`src/rtl/tl_chan_buf.sv`:
```
// TileLink five-channel buffer: one independent FIFO (or wire) per channel, plus a drain/idle flag.
// Optional same-cycle bypass into an empty FIFO is enabled with `define TL_CHAN_BUF_BYPASS_EN.
package tl_pkg;
  typedef struct packed {
    logic [2:0]  opcode;
    logic [2:0]  param;
    logic [2:0]  size;
    logic [3:0]  source;
    logic [31:0] address;
    logic [3:0]  mask;
    logic [31:0] data;
    logic        corrupt;
  } A_chan_bits_t;

  typedef struct packed {
    logic [2:0]  opcode;
    logic [1:0]  param;
    logic [2:0]  size;
    logic [3:0]  source;
    logic [31:0] address;
    logic [3:0]  mask;
    logic [31:0] data;
    logic        corrupt;
  } B_chan_bits_t;

  typedef struct packed {
    logic [2:0]  opcode;
    logic [2:0]  param;
    logic [2:0]  size;
    logic [3:0]  source;
    logic [31:0] address;
    logic [31:0] data;
    logic        corrupt;
  } C_chan_bits_t;

  typedef struct packed {
    logic [2:0]  opcode;
    logic [1:0]  param;
    logic [2:0]  size;
    logic [3:0]  source;
    logic [3:0]  sink;
    logic        denied;
    logic [31:0] data;
    logic        corrupt;
  } D_chan_bits_t;

  typedef struct packed {
    logic [3:0] sink;
  } E_chan_bits_t;
endpackage

module tl_chan_fifo #(
  parameter int  DEPTH = 2,
  parameter type T     = logic
) (
  input  logic clk,
  input  logic rst,
  input  logic in_valid,
  input  T     in_bits,
  output logic in_ready,
  output logic out_valid,
  output T     out_bits,
  input  logic out_ready,
  output logic empty
);
  if (DEPTH == 0) begin : g_pass
    logic unused_clk_rst;
    assign unused_clk_rst = clk ^ rst;
    assign out_valid = in_valid;
    assign out_bits  = in_bits;
    assign in_ready  = out_ready;
    assign empty     = 1'b1;
  end else begin : g_fifo
    localparam int PW = (DEPTH > 1) ? $clog2(DEPTH) : 1;
    localparam int CW = $clog2(DEPTH + 1);
    localparam logic [PW-1:0] LAST = PW'(DEPTH - 1);
    localparam logic [CW-1:0] FULL = CW'(DEPTH);

    T              mem [DEPTH];
    logic [PW-1:0] wr_ptr, rd_ptr;
    logic [CW-1:0] count;
    logic          stored, enq, deq;

    assign stored   = (count != '0);
    // Ready is a pure function of state so the upstream timing path stays short.
    assign in_ready = !rst && (count != FULL);
    assign empty    = !stored;

`ifdef TL_CHAN_BUF_BYPASS_EN
    logic byp;
    assign byp       = !rst && !stored && in_valid;
    assign out_valid = (!rst && stored) || byp;
    assign out_bits  = stored ? mem[rd_ptr] : in_bits;
    assign deq       = !rst && stored && out_ready;
    // A bypassed beat taken downstream this cycle is never written.
    assign enq       = in_valid && in_ready && !(byp && out_ready);
`else
    assign out_valid = !rst && stored;
    assign out_bits  = mem[rd_ptr];
    assign deq       = out_valid && out_ready;
    assign enq       = in_valid && in_ready;
`endif

    always_ff @(posedge clk) begin
      if (rst) begin
        wr_ptr <= '0;
        rd_ptr <= '0;
        count  <= '0;
      end else begin
        if (enq) wr_ptr <= (wr_ptr == LAST) ? '0 : wr_ptr + 1'b1;
        if (deq) rd_ptr <= (rd_ptr == LAST) ? '0 : rd_ptr + 1'b1;
        case ({enq, deq})
          2'b10:   count <= count + 1'b1;
          2'b01:   count <= count - 1'b1;
          default: ;
        endcase
      end
    end

    always_ff @(posedge clk) begin
      if (enq) mem[wr_ptr] <= in_bits;
    end
  end
endmodule

module tl_chan_buf #(
  parameter int A_DEPTH = 2,
  parameter int B_DEPTH = 2,
  parameter int C_DEPTH = 2,
  parameter int D_DEPTH = 2,
  parameter int E_DEPTH = 1
) (
  input  logic                 clk_i,
  input  logic                 rst_i,
  input  logic                 up_a_valid,
  input  tl_pkg::A_chan_bits_t up_a_bits,
  output logic                 up_a_ready,
  output logic                 dn_a_valid,
  output tl_pkg::A_chan_bits_t dn_a_bits,
  input  logic                 dn_a_ready,
  input  logic                 dn_b_valid,
  input  tl_pkg::B_chan_bits_t dn_b_bits,
  output logic                 dn_b_ready,
  output logic                 up_b_valid,
  output tl_pkg::B_chan_bits_t up_b_bits,
  input  logic                 up_b_ready,
  input  logic                 up_c_valid,
  input  tl_pkg::C_chan_bits_t up_c_bits,
  output logic                 up_c_ready,
  output logic                 dn_c_valid,
  output tl_pkg::C_chan_bits_t dn_c_bits,
  input  logic                 dn_c_ready,
  input  logic                 dn_d_valid,
  input  tl_pkg::D_chan_bits_t dn_d_bits,
  output logic                 dn_d_ready,
  output logic                 up_d_valid,
  output tl_pkg::D_chan_bits_t up_d_bits,
  input  logic                 up_d_ready,
  input  logic                 up_e_valid,
  input  tl_pkg::E_chan_bits_t up_e_bits,
  output logic                 up_e_ready,
  output logic                 dn_e_valid,
  output tl_pkg::E_chan_bits_t dn_e_bits,
  input  logic                 dn_e_ready,
  output logic                 idle_o
);
  logic [4:0] empty;

  tl_chan_fifo #(.DEPTH(A_DEPTH), .T(tl_pkg::A_chan_bits_t)) u_a (
    .clk(clk_i), .rst(rst_i),
    .in_valid(up_a_valid), .in_bits(up_a_bits), .in_ready(up_a_ready),
    .out_valid(dn_a_valid), .out_bits(dn_a_bits), .out_ready(dn_a_ready),
    .empty(empty[0]));

  tl_chan_fifo #(.DEPTH(B_DEPTH), .T(tl_pkg::B_chan_bits_t)) u_b (
    .clk(clk_i), .rst(rst_i),
    .in_valid(dn_b_valid), .in_bits(dn_b_bits), .in_ready(dn_b_ready),
    .out_valid(up_b_valid), .out_bits(up_b_bits), .out_ready(up_b_ready),
    .empty(empty[1]));

  tl_chan_fifo #(.DEPTH(C_DEPTH), .T(tl_pkg::C_chan_bits_t)) u_c (
    .clk(clk_i), .rst(rst_i),
    .in_valid(up_c_valid), .in_bits(up_c_bits), .in_ready(up_c_ready),
    .out_valid(dn_c_valid), .out_bits(dn_c_bits), .out_ready(dn_c_ready),
    .empty(empty[2]));

  tl_chan_fifo #(.DEPTH(D_DEPTH), .T(tl_pkg::D_chan_bits_t)) u_d (
    .clk(clk_i), .rst(rst_i),
    .in_valid(dn_d_valid), .in_bits(dn_d_bits), .in_ready(dn_d_ready),
    .out_valid(up_d_valid), .out_bits(up_d_bits), .out_ready(up_d_ready),
    .empty(empty[3]));

  tl_chan_fifo #(.DEPTH(E_DEPTH), .T(tl_pkg::E_chan_bits_t)) u_e (
    .clk(clk_i), .rst(rst_i),
    .in_valid(up_e_valid), .in_bits(up_e_bits), .in_ready(up_e_ready),
    .out_valid(dn_e_valid), .out_bits(dn_e_bits), .out_ready(dn_e_ready),
    .empty(empty[4]));

  // Pass-through channels report empty=1, so they drop out of the AND.
  assign idle_o = &empty;
endmodule

```
`config.mk`:
```
export PLATFORM = ihp-sg13g2
export DESIGN_NAME = tl_chan_buf
export DESIGN_NICKNAME = d
export VERILOG_FILES = /design/src/rtl/tl_chan_buf.sv
export SDC_FILE = /design/constraint.sdc
export NUM_CORES = 1
export LEC_CHECK = 0
export BUFFER_PORTS_ARGS = -buffer_cell sg13g2_buf_2
export CORE_ASPECT_RATIO = 2
export CORE_MARGIN = 20
export CORE_UTILIZATION = 46
export CTS_CLUSTER_DIAMETER = 80
export DETAILED_ROUTE_END_ITERATION = 10
export PLACE_DENSITY = 0.71
export SLEW_MARGIN = 20
export SYNTH_ARGS = -nofsm -noshare
export SYNTH_HDL_FRONTEND = slang
export SYNTH_SLANG_ARGS = --single-unit
export TNS_END_PERCENT = 50
```
`constraint.sdc`:
```
create_clock -name clk_i -period 1.3 [get_ports clk_i]
set_clock_uncertainty 0.1 [all_clocks]
set_input_delay 0.065 -clock clk_i [delete_from_list [all_inputs] [get_ports clk_i]]
set_output_delay 0.065 -clock clk_i [all_outputs]
set_load 0.02 [all_outputs]
```
==> run metrics, run 1 <==
result of the run complete, but fails checks; violated checks fanout limit, setup timing; highest achievable clock rate 766 MHz; unrepaired setup endpoints after global routing true; number of flip-flops and latches in the synthesized netlist 607; drt total wl 111000 µm; sequential cell area fraction in the yosys report 0.601; clock tree from TritonCTS done; element type at the critical path end register; die outline height 504 µm; area used by sequential logic in the layout 29800 µm²; number of antenna diodes 0; maximum number of pins on one net before global-route repair 17; number of max-fanout violations in the final report 1; # clock sinks 607; number of maximum-capacitance constraint violations 0; critical path peak fanout 5; final setup violation count 2; total congestion overflow 0; pins over their slew limit 0; ranking of synthesized cells by area dfrbpq_1 (60%), mux2_1 (33%), buf_8 (2.3%); slew of the pin with the lowest slew margin 0.221 ns; area of the placeable core 107000 µm²; Max-slew headroom 0.912; Worst Setup Slack, final -0.00504 ns; deepest clock path buffer count 3; number of fill cells 4426; most numerous cell in the Yosys netlist mux2_1; Clk pin slew, worst setup/hold paths 0.02 ns; Yosys warning count 1; routed vias 18241; required time of the critical path 1.40 ns; total area of multi-input combinational cells 17200 µm²; type of the setup path with the least slack reg -> reg; list of most frequent post-synthesis cells mux2_1 (889), dfrbpq_1 (607), buf_8 (49), buf_2 (27); Crit path arrival time 1.41 ns; layout-stage area growth over the synthesis result 43.3%; source of the worst register-to-register timing path u_e.g_fifo.count$_SDFFE_PP0P_; PnR Total Power 59.9 mW; post-detailed-route wirelength per cell 32.4 µm; post-layout min period 1.31 ns; DRC marker count from the first detailed-route iteration 696; final hold violation count 0; Unique masters post-synth 26; CTS Root Buffer Type buf_16; total track usage 0.100; share of the core filled with cells 0.665; Worst VDD drop 8.27 mV; number of nets with antenna violations after routing 0; die width 272 µm; Most used DFF post-synth dfrbpq_1; crit path launch u_e.g_fifo.count$_SDFFE_PP0P_; post-synth top area share 0.601; nets@finish 3744; number of global-route vias before repair 20274; Synth Instances 1734; Detail Placement HPWL 83300 µm; number of levels the H-tree was split into 4; DR DRC count 0; number of cell rows 122; post-DR vias/cell 5.30; tapcell count 0; area enclosed by the die boundary 137000 µm²; I/O pins 613; first drt pass iteration count 4; starting density of the core 0.464; worst hold path startpoint rst_i; synthesized area per cell 28.5 µm²; synthesized cell area 49500 µm²; static power due to leakage 2990 nW; final weighted congestion in routability-driven placement 0.618; P per Cell Area 845 nW/µm²; classification of the worst-slack hold path in -> reg; cell taking the most area after synthesis dfrbpq_1; CTS Buf Count 93; share of layout cells above drive strength 1 0.263; latest clock arrival within the worst-skew pair 0.32 ns; first-pass GRT wire length 158000 µm; antenna violations before repair 0; number of I/O port buffers 612; post-route clock period utilization 1.00; element type at the critical path start register
## per-layer routing
layer   vias to the layer above  wire, µm  global-route usage
Metal5                        -         0                   0
Metal4                        0      1870            0.000874
Metal3                      250     48900               0.158
Metal2                     8464     60700               0.251
Metal1                     9527         -                   -
## critical path, stage by stage, from the launching register on
cell and delay (ns):
dfrbpq_1 0.25, nor2_2 0.13, nand2_2 0.14, mux2_1 0.15, dlygate4sd3_1 0.40
## final cells by class
class                      instances  share of cell area
sequential                       607               0.419
clock buffer                      97              0.0620
clock inverter                     1           0.0000767
timing repair buffer            1128               0.213
inverter                           7            0.000537
tie                              607              0.0621
multi-input combinational        993               0.243
## power by group
| group | switching, mW | internal (mW) |
|---|---|---|
| logic | 4.45 | 6.44 |
| registers | 1.63 | 31.0 |
| clock network | 5.56 | 10.8 |
## registers in the layout (all words and copies together), names as in the netlist, named ones only
register and flops:
u_d.g_fifo.mem 100, u_b.g_fifo.rd_ptr 1, u_b.g_fifo.mem 162, u_c.g_fifo.wr_ptr 1, u_a.g_fifo.rd_ptr 1, u_c.g_fifo.mem 156, u_b.g_fifo.wr_ptr 1, u_a.g_fifo.count 2
u_c.g_fifo.count 2, u_a.g_fifo.wr_ptr 1, u_e.g_fifo.count 1, u_c.g_fifo.rd_ptr 1, u_a.g_fifo.mem 164, u_e.g_fifo.mem 4, u_b.g_fifo.count 2, u_d.g_fifo.rd_ptr 1
u_d.g_fifo.wr_ptr 1, u_d.g_fifo.count 2
## per-stage QoR
stage	setup WS [ns]	setup TNS, ns	hold slack, ns	instance area (µm²)	instances
floorplan	0.215	0	0.0927	53900	2340
global placement	0.0122	0	0.162	59200	3010
detailed placement	-0.197	-1.71	0.164	59200	3012
CTS	-0.0752	-4.45	0.00391	69700	3426
global route	-0.0990	-11.88	0.00380	70900	3440
finish	-0.00504	-0.00611	0.0623	70900	3440
## repair_timing
action	4_1_cts	5_1_grt
gates resized for setup	139	125
setup endpoints to repair	297	338
hold endpoints to repair	607	0
setup buffers	5	14
hold buffers	311	0
pin swaps	0	4
## logic make-up (layout without fill, tap and decap cells)
| group | Yosys count | in the layout | share of synthesized area |
|---|---|---|---|
| multiplexers | 889 | 889 | 0.326 |
| AO/OA/AOI/OAI | 25 | 25 | 0.00488 |
| AND/OR/NAND/NOR | 79 | 79 | 0.0156 |
| other | 1 | 607 | 0.000147 |
| flip-flops | 607 | 607 | 0.601 |
| buffers and inverters | 133 | 1233 | 0.0528 |
## path summary, 6_finish.rpt
path              depth (start not counted)                              end  slack, ns
hold reg to reg                           1  u_b.g_fifo.mem[0][56]$_DFFE_PP_       0.21
setup reg to reg                          4   u_e.g_fifo.mem[0][3]$_DFFE_PP_     -0.005
hold / removal                            5   u_a.g_fifo.wr_ptr$_SDFFE_PP0P_       0.06
setup / recovery                          4   u_e.g_fifo.mem[0][3]$_DFFE_PP_     -0.005
## placed cells by master, fill, tap and decap left out, types with 8 or more instances in the layout
cell	instances
buf_8	135
nand3_1	10
buf_1	62
tiehi	607
dlygate4sd3_1	311
dfrbpq_2	9
mux2_1	862
mux2_2	27
buf_2	556
buf_16	111
dfrbpq_1	598
nand3b_1	8
nor2_1	15
inv_1	8
a21oi_1	16
buf_4	50
nand2b_1	14
Power figures use the tool's default switching activity.
==> inputs of run 2 (changes only) <==
--- a/config.mk
+++ b/config.mk
@@ -8,10 +8,12 @@
 export BUFFER_PORTS_ARGS = -buffer_cell sg13g2_buf_2
 export CORE_ASPECT_RATIO = 2
 export CORE_MARGIN = 20
-export CORE_UTILIZATION = 46
+export CORE_UTILIZATION = 40
 export CTS_CLUSTER_DIAMETER = 80
 export DETAILED_ROUTE_END_ITERATION = 10
-export PLACE_DENSITY = 0.71
+export GPL_ROUTABILITY_DRIVEN = 0
+export PLACE_DENSITY = 0.63
+export SKIP_LAST_GASP = 1
 export SLEW_MARGIN = 20
 export SYNTH_ARGS = -nofsm -noshare
 export SYNTH_HDL_FRONTEND = slang
==> run 2 against run 1 <==
The flow still finishes with violations (fanout limit, setup timing). Clock power about the same. Via count is 2.5% lower. Sequential power about the same. Core utilization decreased by 7.5 points. Global-route usage decreased by 1.1 points. Clock-buffer cell count grew 1. Critical endpoint is now u_e.g_fifo.mem[0][1]$_DFFE_PP_. Wire length down 2.3%. Non-clock buffer count rose by 6. Largest cell class unchanged. Combinational power is essentially flat. Sequential share of layout area decreased by 0.60 points. Critical path type is now in -> reg.
==> run metrics, run 2 (synthesis results as in run 1) <==
I/O pins 613 (unchanged); number of max-fanout violations in the final report 1 (unchanged); Largest register FFs 164 (unchanged); CTS Root Buffer Type buf_16; post-route clock period utilization 1.07 (+0.0693); area enclosed by the die boundary 155000 µm² (+13%); share of layout cells above drive strength 1 0.265 (+0.00142); highest-count cells in the layout ignoring fill and taps mux2_1 (869), tiehi (607), dfrbpq_1 (600); deepest clock path buffer count 3 (unchanged); final setup violation count 4 (+2); maximum single-stage delay on the critical path 0.40 ns (about the same); slew of the pin with the lowest slew margin 0.258 ns (+0.0373 ns); register name with the most flops u_a.g_fifo.mem; Clk pin slew, worst setup/hold paths 0.02 ns (about the same); Worst VDD drop 12.6 mV (+52%); number of antenna diodes 0 (unchanged); static power due to leakage 3860 nW (+29%); Setup TNS Final -0.290 ns (-0.284 ns); antenna violations before repair 0 (unchanged); element type at the critical path start input pin; most common library cell in the layout ignoring fill and taps mux2_1; number of I/O port buffers 612 (unchanged); number of levels the H-tree was split into 4 (unchanged); maximum number of pins on one net before global-route repair 17 (unchanged); clock tree from TritonCTS done; pins over their slew limit 0 (unchanged); classification of the worst-slack hold path in -> reg; most numerous cell on the critical path dlygate4sd3_1; routed vias 17777 (-2.5%); die width 289 µm (+6.2%); element type at the critical path end register; starting density of the core 0.406 (-0.0580); highest achievable clock rate 717 MHz (-6.5%); post-detailed-route wirelength per cell 31.6 µm (-2.5%); number of global-route vias before repair 20393 (+0.59%); worst slack on hold paths 0.0692 ns (+0.00681 ns); Crit path arrival time 1.51 ns (+0.10 ns); number of maximum-capacitance constraint violations 0 (unchanged); latest clock arrival within the worst-skew pair 0.33 ns (about the same); Worst Setup Slack, final -0.0951 ns (-0.0900 ns); tapcell count 0 (unchanged); Top Registers u_a.g_fifo.mem x164, u_b.g_fifo.mem x162, u_c.g_fifo.mem x156; first-pass GRT wire length 158000 µm (+0.40%); number of cell rows 130 (+6.6%); total track usage 0.0890 (-0.0111); total congestion overflow 0 (unchanged); result of the run complete, but fails checks; Detail Placement HPWL 84200 µm (+1.2%); CTS Buf Count 94 (+1.1%); area of the placeable core 122000 µm² (+14%); # clock sinks 607 (unchanged); post-DR vias/cell 5.16 (-2.8%); type of the setup path with the least slack in -> reg; Max-slew headroom 0.897 (-0.0149); critical path peak fanout 5 (unchanged); required time of the critical path 1.41 ns (about the same); violated checks fanout limit, setup timing; post-placement worst setup slack -0.0127 ns (+0.184 ns); DRC marker count from the first detailed-route iteration 585 (-16%); unrepaired setup endpoints after global routing true; DR DRC count 0 (unchanged); first drt pass iteration count 4 (unchanged); share of the core filled with cells 0.590 (-0.0748); nets@finish 3751 (+0.19%); post-layout min period 1.40 ns (+0.0900 ns); drt total wl 109000 µm (-2.3%); CP top delay family buffers and inverters; number of nets with antenna violations after routing 0 (unchanged); layout-stage area growth over the synthesis result 45.4%; final hold violation count 0 (unchanged); cell with the biggest individual delay on the critical path dlygate4sd3_1; P per Cell Area 837 nW/µm² (-0.94%); worst-path cell chain buf_2, buf_8, dlygate4sd3_1, buf_4, nor2_2, nand2_2, mux2_1, dlygate4sd3_1; Worst Path Buf+Inv 5 (+4); die outline height 537 µm (+6.7%)
[run 2: cell count changes in the layout (fill, tap and decap cells not counted), sizes merged]
cell,previous run,this run
dlygate4sd2,0,1
inv,8,9
dlygate4sd3,311,312
buf,914,919
[run 2: layout make-up]
| cell class | instances | area (µm²) |
|---|---|---|
| timing repair buffer | 1134 | 16100 |
| clock buffer | 98 | 4420 |
| clock inverter | 2 | 18.1 |
| fill | 5757 | 50000 |
| sequential | 607 | 29700 |
| tie | 607 | 4410 |
| multi-input combinational | 993 | 17200 |
| inverter | 7 | 38.1 |
[run 2: final timing paths]
check	from	end	slack, ns	cells after the start
worst min-delay path	rst_i	u_d.g_fifo.wr_ptr$_SDFFE_PP0P_	0.07	5
worst max-delay path	rst_i	u_e.g_fifo.mem[0][1]$_DFFE_PP_	-0.1	8
worst max register to register	u_b.g_fifo.count[1]$_SDFFE_PP0P_	u_b.g_fifo.mem[1][10]$_DFFE_PP_	0.04	6
worst min register to register	u_b.g_fifo.mem[1][63]$_DFFE_PP_	u_b.g_fifo.mem[1][63]$_DFFE_PP_	0.21	1
[run 2: layer usage]
metal / global-route usage / vias to the layer above / wire (µm)
Metal5: 0 / - / 9
Metal4: 0.000718 / 4 / 1010
Metal3: 0.155 / 137 / 53100
Metal2: 0.204 / 8102 / 54800
Metal1: - / 9534 / -
[run 2: worst reg2reg max path, stage delays in order, from the launching register on]
cell and delay, ns:
dfrbpq_1 0.23, nand2b_1 0.12, nand3_1 0.07, buf_4 0.14
buf_4 0.13, buf_2 0.16, mux2_1 0.19
[run 2: report_power, final]
part	total, mW	switching [mW]	internal [mW]
clock network	16.5	5.63	10.9
registers	32.6	1.56	31.0
logic	11.1	4.38	6.74
[run 2: timing repair]
item | in CTS | in global routing
hold endpoints to repair | 607 | 4
setup buffers | 10 | 22
setup endpoints to repair | 280 | 485
gates resized for setup | 98 | 205
hold buffers | 313 | 1
pin swaps | 0 | 2
[run 2: stage by stage]
step           cells  total power, mW  instance area, µm²
4_1_cts         3430             59.5               69900
2_1_floorplan   2340             38.3               53900
6_report        3448             60.2               72000
3_5_place_dp    3007             41.8               59300
5_1_grt         3448             62.2               72000
3_3_place_gp    3007             41.5               59300
